[config.mk]
export PLATFORM = asap7
export DESIGN_NAME = sync_ptr_cdc
export DESIGN_NICKNAME = d
export VERILOG_FILES = /design/src/rtl/cdc_pkg.sv /design/src/rtl/sync_ff_chain.sv /design/src/rtl/sync_ptr_cdc.sv
export SDC_FILE = /design/constraint.sdc
export NUM_CORES = 1
export LEC_CHECK = 0
export BUFFER_PORTS_ARGS = -buffer_cell BUFx4_ASAP7_75t_R
export CAP_MARGIN = 10
export CORE_ASPECT_RATIO = 1.2
export CORE_MARGIN = 1
export CORE_UTILIZATION = 35
export CORNER = BC
export DETAILED_ROUTE_END_ITERATION = 12
export GPL_ROUTABILITY_DRIVEN = 0
export GPL_TIMING_DRIVEN = 0
export MAX_ROUTING_LAYER = M5
export SYNTH_ARGS = -nofsm -noshare
export SYNTH_HDL_FRONTEND = slang
export SYNTH_HIERARCHICAL = 1
export SYNTH_MINIMUM_KEEP_SIZE = 0
export SYNTH_SLANG_ARGS = --single-unit
export TNS_END_PERCENT = 20
[constraint.sdc]
# times in ps, capacitances in fF
create_clock -name wclk -period 210 [get_ports wclk]
set_input_delay 10.5 -clock wclk [delete_from_list [all_inputs] [get_ports wclk]]
set_output_delay 10.5 -clock wclk [all_outputs]
set_load 1 [all_outputs]
[src/rtl/cdc_pkg.sv]
// Shared helpers for gray-pointer clock-domain crossing: gray decode,
// multi-bit-step detection and legal synchroniser depth range.
package cdc_pkg;

  localparam int SYNC_MIN   = 2;
  localparam int SYNC_MAX   = 4;
  localparam int GRAY_MAX_W = 32;

  // Decodes the low w bits of g; bits at and above w come back as zero.
  function automatic logic [GRAY_MAX_W-1:0] gray2bin(input logic [GRAY_MAX_W-1:0] g,
                                                     input int w);
    logic [GRAY_MAX_W-1:0] b;
    b = '0;
    for (int i = GRAY_MAX_W-1; i >= 0; i--) begin
      if (i == w-1)    b[i] = g[i];
      else if (i < w-1) b[i] = b[i+1] ^ g[i];
    end
    return b;
  endfunction

  // True when more than one bit is set: clearing the lowest set bit leaves something.
  function automatic logic popcount_gt1(input logic [GRAY_MAX_W-1:0] x);
    return (x & (x - 1'b1)) != '0;
  endfunction

endpackage

[src/rtl/sync_ff_chain.sv]
// Bare synchroniser flop chain; kept in its own module so CDC constraints
// (ASYNC_REG etc.) can be attached to this hierarchy alone.
module sync_ff_chain #(
  parameter int WIDTH  = 5,
  parameter int STAGES = 2
) (
  input  logic             wclk,
  input  logic             wrst,
  input  logic [WIDTH-1:0] din,
  output logic [WIDTH-1:0] dout
);

  logic [STAGES-1:0][WIDTH-1:0] stage_d, stage_q;

  always_comb begin
    stage_d    = stage_q;
    stage_d[0] = din;
    for (int i = 1; i < STAGES; i++) stage_d[i] = stage_q[i-1];
  end

  always_ff @(posedge wclk) begin
    if (wrst) stage_q <= '0;
    else      stage_q <= stage_d;
  end

  assign dout = stage_q[STAGES-1];

endmodule

[src/rtl/sync_ptr_cdc.sv]
// Gray pointer synchroniser with registered binary decode, fill-valid flag,
// change pulse and illegal-step monitoring (sticky flag + saturating count).
module sync_ptr_cdc
  import cdc_pkg::*;
#(
  parameter int ADDRSIZE    = 4,
  parameter int SYNC_STAGES = 2,
  parameter int ERR_CNT_W   = 8
) (
  input  logic                 wclk,
  input  logic                 wrst,
  input  logic [ADDRSIZE:0]    ptr_gray_in,
  input  logic                 err_clr,
  output logic [ADDRSIZE:0]    q_gray,
  output logic [ADDRSIZE:0]    q_bin,
  output logic                 q_valid,
  output logic                 ptr_changed,
  output logic                 gray_err,
  output logic [ERR_CNT_W-1:0] err_count
);

  localparam int W        = ADDRSIZE + 1;
  localparam int FILL_MAX = SYNC_STAGES + 1;

  if (SYNC_STAGES < SYNC_MIN || SYNC_STAGES > SYNC_MAX) begin : g_bad_stages
    $error("sync_ptr_cdc: SYNC_STAGES must be in 2..4");
  end

  sync_ff_chain #(.WIDTH(W), .STAGES(SYNC_STAGES)) u_chain (
    .wclk (wclk),
    .wrst (wrst),
    .din  (ptr_gray_in),
    .dout (q_gray)
  );

  logic [W-1:0]         q_bin_d, q_bin_q;
  logic [W-1:0]         prev_gray_d, prev_gray_q;
  logic [2:0]           fill_d, fill_q;
  logic                 ptr_changed_d, ptr_changed_q;
  logic                 gray_err_d, gray_err_q;
  logic [ERR_CNT_W-1:0] err_count_d, err_count_q;
  logic                 valid_d;
  logic                 illegal;

  assign q_valid = (fill_q == 3'(FILL_MAX));

  always_comb begin
    fill_d        = q_valid ? fill_q : fill_q + 3'd1;
    valid_d       = (fill_d == 3'(FILL_MAX));
    q_bin_d       = W'(gray2bin(GRAY_MAX_W'(q_gray), W));
    prev_gray_d   = q_gray;
    ptr_changed_d = valid_d && (q_gray != prev_gray_q);
    illegal       = q_valid && popcount_gt1(GRAY_MAX_W'(q_gray ^ prev_gray_q));
    gray_err_d    = gray_err_q;
    err_count_d   = err_count_q;
    // A fresh error outranks a simultaneous clear: the clear wipes history,
    // the new event is then counted as the first one.
    if (illegal) begin
      gray_err_d = 1'b1;
      if (err_clr)         err_count_d = ERR_CNT_W'(1);
      else if (!(&err_count_q)) err_count_d = err_count_q + 1'b1;
    end else if (err_clr) begin
      gray_err_d  = 1'b0;
      err_count_d = '0;
    end
  end

  always_ff @(posedge wclk) begin
    if (wrst) begin
      q_bin_q       <= '0;
      prev_gray_q   <= '0;
      fill_q        <= '0;
      ptr_changed_q <= 1'b0;
      gray_err_q    <= 1'b0;
      err_count_q   <= '0;
    end else begin
      q_bin_q       <= q_bin_d;
      prev_gray_q   <= prev_gray_d;
      fill_q        <= fill_d;
      ptr_changed_q <= ptr_changed_d;
      gray_err_q    <= gray_err_d;
      err_count_q   <= err_count_d;
    end
  end

  assign q_bin       = q_bin_q;
  assign ptr_changed = ptr_changed_q;
  assign gray_err    = gray_err_q;
  assign err_count   = err_count_q;

endmodule
==> results of run 1 <==
what timing repair did:
action	4_1_cts	5_1_grt
setup buffers	1	1
endpoints found under the hold margin	13	0
hold buffers	12	0
cloned	0	0
pin swaps	0	1
gates resized for setup	1	0
endpoints found under the setup margin	1	1
flip-flops by register name, indices dropped and copies added, names as in the netlist:
signal,cells
gray_err,1
err_count,8
fill_q,3
u_chain/stage_d,5
ptr_changed,1
q_bin,5
u_chain/dout,5
prev_gray_q,4
Yosys cell counts (all sizes together):
master	n	area (um^2)
AND2	13	1.43
AND3	6	0.539
AND4	2	0.219
AO21	4	0.350
AO31	1	0.233
AO32	1	0.117
AOI21	1	0.117
AOI221	1	0.204
BUF	5	0.510
DFFHQN	32	9.33
INV	29	1.37
MAJ	1	0.131
NAND2	6	0.583
NOR2	11	0.962
OA21	3	0.306
OA211	8	0.933
OA221	1	0.233
OR2	3	0.262
OR3	3	0.262
OR4	3	0.335
OR5	1	0.117
XNOR2	7	1.12
XOR2	2	0.321
worst min-delay path: stages:
cell	delay [ps]
BUFx2_ASAP7_75t_R	12
BUFx2_ASAP7_75t_R	19
NOR2x1_ASAP7_75t_R	10
path summary, 6_finish.rpt:
path	start	to	slack, ps	cells past startpoint
worst max-delay path	err_count[2]	err_count[4]	5	5
worst min-delay path	wrst	q_bin[1]	1	3
worst max register to register	err_count[2]	err_count[4]	5	5
worst min register to register	u_chain/stage_d[9]	u_chain/dout[4]	33	1
cell type report:
cell class | count | area (um^2) | share of cell area (%)
plain buffers | 5 | 0.510 | 1.94
multi-input cells | 78 | 8.78 | 33.4
flip-flops and latches | 32 | 9.35 | 35.5
repair buffers | 41 | 3.81 | 14.5
clock inverters | 1 | 0.0729 | 0.277
inverters | 29 | 1.37 | 5.21
clock buffers | 7 | 0.671 | 2.55
well taps | 60 | 1.75 | 6.65
power by group through the flow:
stage | combinational (mW) | sequential, mW | clock, mW
after floorplan | 0.0441 | 0.250 | 0
final | 0.0662 | 0.241 | 0.154
after global placement | 0.0610 | 0.250 | 0
after detailed placement | 0.0615 | 0.250 | 0
after global routing | 0.0693 | 0.242 | 0.161
after CTS | 0.0669 | 0.241 | 0.155
stage by stage:
stage          cells  utilization, %  TNS (ps)
4_1_cts          252            47.2         0
2_1_floorplan    144               -         0
6_report         253            47.3         0
3_3_place_gp     231            44.1     -5.23
5_1_grt          253            47.3         0
3_5_place_dp     231            44.1     -5.41
per-layer routing:
| metal | share of wire [%] | global-route usage (%) | wire length [um] | vias to the layer above |
|---|---|---|---|---|
| M3 | 53 | 9.81 | 168 | 52 |
| M2 | 34 | 7.86 | 108 | 653 |
| M5 | 3.8 | 1.91 | 12 | 0 |
| M7 | 0 | - | 0 | - |
| M1 | - | - | - | 551 |
| M6 | 0 | - | 0 | 0 |
| M4 | 9.4 | 3.06 | 30 | 16 |
cell families after synthesis:
logic type / after synthesis / share of synthesized area, %
AO/OA/AOI/OAI: 20 / 12.5
flip-flops: 32 / 46.7
buffers and inverters: 34 / 9.41
XOR/XNOR: 9 / 7.22
adder cells (fa/ha/maj): 1 / 0.656
AND/OR/NAND/NOR: 48 / 23.6
==> run_results.csv, run 1 <==
group,metric,value,unit
power,switching_portion_of_total_power,24.4,%
sta,clock-skew-final,3.14,ps
worst_hold_path,min-delay-path-class,"in2reg",
sta,setup_viol,0,
clock_tree,clkTransAtPathRegs,23,ps
route,vias,1272,
sta,rsz0062_at_grt,"no",
critical_path,end_kind,"flop",
critical_path,critical_path_peak_fanout,6,
place,placed_cell_areas,24.5,um^2
sta,timing.slew.headroom,86.8,%
floorplanning,chip_height,10.3,um
yosys,synth_warn,33,
clock_tree,clock_sink_count,32,
critical_path,crit_path_start_kind,"flop",
clock_tree,tritoncts_buffer_count,5,
yosys,post_synth_num_cell_types,30,
place,io_buffers,27,
sta,clock.fmax,4.87,GHz
critical_path,crit_path_leading_delay_family,"simple AND/OR/NAND/NOR gates",
yosys,syn-instance-count,144,
route,avgRoutedWirePerCell,1.26,um
critical_path,worst-path-buf-inv,0,
yosys,syn_nets,152,
final_layout,diodes,0,
grt,globalRouteOverflowTotal,0,
critical_path,setup.worst_path.class,"reg2reg",
final_layout,layout-drive-gt1-share,51.8,%
final_layout,most_frequent_cells_in_the_layout,"DFFHQNx1_ASAP7_75t_R (31), INVx1_ASAP7_75t_R (28), BUFx4_ASAP7_75t_R (27), BUFx2_ASAP7_75t_R (21), NOR2x1_ASAP7_75t_R (11)",
critical_path,cp_slowest_cell,"DFFHQNx1_ASAP7_75t_R",
floorplanning,die_width,8.90,um
clock_tree,clockRootBuffer,"BUFx2_ASAP7_75t_R",
floorplanning,placeableCoreArea,55.5,um^2
power,cellLeakagePower,17.4,nW
final_layout,finish.instance_area,26.3,um^2
power,total_switching_power,0.112,mW
place,dp_hpwl,252,um
critical_path,cp_data_arrival_time,235,ps
sta,post-route-min-period,205,ps
route,wirelength,320,um
place,pre_cts_slack,-5.41,ps
grt,global_route_wire_length_before_repair,535,um
yosys,netlist_area_before_placement,20.0,um^2
critical_path,crit_path_cell_trace,"OR5x1 -> OR4x1 -> OA211x2 -> NAND2x2 -> AND3x2",
sta,setup_slack,4.79,ps
route,drtIter0Drc,15,
final_layout,mostFrequentLayoutCell,"DFFHQNx1_ASAP7_75t_R",
outcome,outcome,"finished clean",
grt,grtUsageTotal,6.05,%
clock_tree,cts_max_level,2,
grt,largest_net_degree_at_the_start_of_global_routing,11,
final_layout,fill_cells,295,
power,power_frac_comb,14.4,%
floorplanning,floorplan.initialDensity,36.0,%
clock_tree,worst_skew_pair_later_pin_latency,37,ps
yosys,synth_seq_area_share,46.7,%
critical_path,worst_path_largest_cell_delay,46,ps
power,p_total,0.461,mW
sta,hold_viol_final,0,
route,via_per_inst,5.03,
route,final_antenna_net_count,0,
final_layout,flow.area_growth_from_synthesis,31.6,%
yosys,post_synth.cell_area_avg,0.139,um^2
route,drt_pre_antenna_iters,2,
critical_path,cp.required,240,ps
power,internal-power,0.349,mW
clock_tree,cts_buffer_depth,2,
final_layout,num-nets-final,200,
power,power_density,17500,nW/um^2
sta,tightestPinTransition,42.1,ps
flow_run,drv.max_cap_violation_count,0,
clock_tree,tritoncts,"done",
floorplanning,fp-row-count,30,
floorplanning,design.portCount,29,
floorplanning,design.die.area,91.5,um^2
sta,maxSlewViolCount,0,
sta,portion_of_the_clock_cycle_consumed_by_the_worst_path_in_the_final_layout,97.7,%
power,power.sequential.fraction,52.3,%
route,number_of_drc_violations_after_detailed_routing,0,
power,vdd_ir_drop_max,0.00329,V
power,relative_contribution_of_the_clock_network_to_total_power,33.3,%
yosys,synth_seq_cells,32,
grt,number_of_global_route_vias_before_repair,1281,
sta,timing.hold.ws,0.957,ps
(Power assumes the default switching activity.)
==> run 2: changes to the inputs <==
--- a/config.mk
+++ b/config.mk
@@ -9,12 +9,14 @@
 export CAP_MARGIN = 10
 export CORE_ASPECT_RATIO = 1.2
 export CORE_MARGIN = 1
-export CORE_UTILIZATION = 35
+export CORE_UTILIZATION = 50
 export CORNER = BC
+export CTS_BUF_LIST = BUFx8_ASAP7_75t_R BUFx16f_ASAP7_75t_R
 export DETAILED_ROUTE_END_ITERATION = 12
 export GPL_ROUTABILITY_DRIVEN = 0
 export GPL_TIMING_DRIVEN = 0
 export MAX_ROUTING_LAYER = M5
+export PLACE_DENSITY = 0.74
 export SYNTH_ARGS = -nofsm -noshare
 export SYNTH_HDL_FRONTEND = slang
 export SYNTH_HIERARCHICAL = 1
==> run 2 against run 1 <==
Routed wire length up 0.31%. Maximum frequency down 0.14%. Sequential share of layout area up 0.14 points. Count of clock-buffer cells in the layout unchanged. Clock skew down 1.3 ps. Combinational power down 3.3%. Die area down 24%. Total power up 18%. Setup slack worse by 0.29 ps. Final cell count down 5.9%. Critical endpoint unchanged. Largest power group unchanged.
==> run_results.csv, run 2 (synthesized netlist as in run 1, its figures left out) <==
group,metric,value,unit
floorplanning,design.die.area,69.4,um^2
critical_path,worst-path-buf-inv,0,
clock_tree,clkTransAtPathRegs,12,ps
floorplanning,placeableCoreArea,38.6,um^2
critical_path,end_kind,"flop",
critical_path,cp_slowest_cell,"DFFHQNx2_ASAP7_75t_R",
critical_path,cp.required,238,ps
clock_tree,clock_sink_count,32,
sta,portion_of_the_clock_cycle_consumed_by_the_worst_path_in_the_final_layout,97.9,%
clock_tree,tritoncts,"done",
floorplanning,fp-row-count,25,
worst_hold_path,min_path_cells,3,
sta,timing.hold.ws,2.95,ps
floorplanning,chip_height,8.93,um
critical_path,setup.worst_path.class,"reg2reg",
sta,setup_slack,4.50,ps
sta,timing.slew.headroom,87.5,%
route,wirelength,321,um
final_layout,layout-drive-gt1-share,50.5,%
clock_tree,tritoncts_buffer_count,5,
route,via_per_inst,5.41,
sta,hold_viol_final,0,
place,placed_cell_areas,24.2,um^2
place,placed_cells,221,
critical_path,worst_reg2reg_path_endpoint,"err_count[4]",
outcome,outcome,"finished clean",
final_layout,largest_register_ff_count,8,
place,pre_cts_slack,-5.31,ps
sta,post-route-min-period,205,ps
final_layout,most_frequent_cells_in_the_layout,"DFFHQNx1_ASAP7_75t_R (31), INVx1_ASAP7_75t_R (28), BUFx4_ASAP7_75t_R (27), NOR2x1_ASAP7_75t_R (11), BUFx2_ASAP7_75t_R (10)",
floorplanning,die_width,7.77,um
clock_tree,cts_buffer_depth,2,
flow_run,drv.max_cap_violation_count,0,
power,vdd_ir_drop_max,0.0108,V
place,io_buffers,27,
power,cellLeakagePower,17.7,nW
floorplanning,design.portCount,29,
worst_hold_path,whs_endpoint,"u_chain/stage_d[9]",
grt,largest_net_degree_at_the_start_of_global_routing,11,
grt,globalRouteOverflowTotal,0,
clock_tree,worst_skew_pair_later_pin_latency,36,ps
power,power_density,20800,nW/um^2
final_layout,regArea,9.35,um^2
worst_hold_path,min-delay-path-class,"in2reg",
sta,clock-skew-final,1.86,ps
critical_path,crit_path_leading_delay_family,"simple AND/OR/NAND/NOR gates",
critical_path,reg2reg_from,"err_count[0]",
sta,rsz0062_at_grt,"no",
route,vias,1288,
worst_hold_path,min_from,"ptr_gray_in[4]",
critical_path,critical_path_peak_fanout,6,
grt,global_route_wire_length_before_repair,522,um
critical_path,crit_path_cell_trace,"OR5x1 -> OR4x1 -> OA211x2 -> NAND2x2 -> AND3x2",
route,drt_pre_antenna_iters,2,
route,final_antenna_net_count,0,
route,number_of_drc_violations_after_detailed_routing,0,
final_layout,flow.area_growth_from_synthesis,31.1,%
final_layout,fill_cells,191,
sta,clock.fmax,4.87,GHz
grt,number_of_global_route_vias_before_repair,1260,
critical_path,worst_path_largest_cell_delay,51,ps
grt,grtUsageTotal,8.02,%
floorplanning,floorplan.initialDensity,51.7,%
critical_path,crit_path_start_kind,"flop",
critical_path,cp_data_arrival_time,234,ps
place,dp_hpwl,248,um
critical_path,critical_path_depth,5,
clock_tree,cts_max_level,2,
final_layout,diodes,0,
critical_path,r2r_slack,5,ps
final_layout,area_of_combinational_cells_with_multiple_inputs,8.78,um^2
final_layout,num-nets-final,195,
sta,setup_viol,0,
critical_path,number_of_cells_on_the_worst_reg_to_reg_path,5,
final_layout,mostFrequentLayoutCell,"DFFHQNx1_ASAP7_75t_R",
sta,setup-tns-final,0,ps
route,drtIter0Drc,15,
route,avgRoutedWirePerCell,1.35,um
final_layout,finish.instance_area,26.2,um^2
sta,tightestPinTransition,39.9,ps
final_layout,instances_no_fill,238,
sta,maxSlewViolCount,0,
clock_tree,clockRootBuffer,"BUFx8_ASAP7_75t_R",
[run 2: cell types whose count changed in the layout (fill, tap and decap cells not counted), sizes merged]
| cell | before | now |
|---|---|---|
| BUF | 53 | 48 |
[run 2: worst max path at each step]
stage            startpoint           end
6_report       err_count[0]  err_count[4]
5_1_grt        err_count[1]  err_count[4]
3_3_place_gp   err_count[0]  err_count[4]
4_1_cts        err_count[0]  err_count[4]
2_1_floorplan  err_count[0]  err_count[4]
3_5_place_dp   err_count[0]  err_count[4]
[run 2: per-layer routing]
layer	routed length [um]	GRT usage, %	up-vias
M1	-	-	541
M7	0	-	-
M2	101	9.99	666
M6	0	-	0
M4	31	3.78	18
M3	173	13.5	63
M5	14	2.74	0
[run 2: where the power goes]
part           total [mW]  leakage, nW  switching (mW)  internal [mW]
Combinational      0.0640         11.4          0.0271         0.0370
Sequential          0.244         5.25         0.00402          0.240
Clock               0.237         1.11          0.0848          0.152
[run 2: tightest hold or removal path, stage by stage]
cell                delay [ps]
BUFx2_ASAP7_75t_R           11
BUFx4_ASAP7_75t_R           17
AND2x4_ASAP7_75t_R          12
[run 2: stage by stage]
step	power (mW)	utilization (%)
2_1_floorplan	0.294	-
3_3_place_gp	0.311	62.6
3_5_place_dp	0.312	62.6
4_1_cts	0.547	67.3
5_1_grt	0.556	67.8
6_report	0.545	67.8
[run 2: cell type report]
cell class / instances / area share (%)
clock inverters: 1 / 0.278
plain buffers: 5 / 1.95
multi-input cells: 78 / 33.5
repair buffers: 36 / 13.1
well taps: 50 / 5.56
flip-flops and latches: 32 / 35.7
clock buffers: 7 / 4.67
inverters: 29 / 5.23
[run 2: what timing repair did]
| item | 4_1_cts | 5_1_grt |
|---|---|---|
| hold endpoints to repair | 13 | 0 |
| endpoints found under the setup margin | 0 | 3 |
| setup buffers | 0 | 2 |
| gates resized for setup | 0 | 1 |
| hold buffers | 7 | 0 |
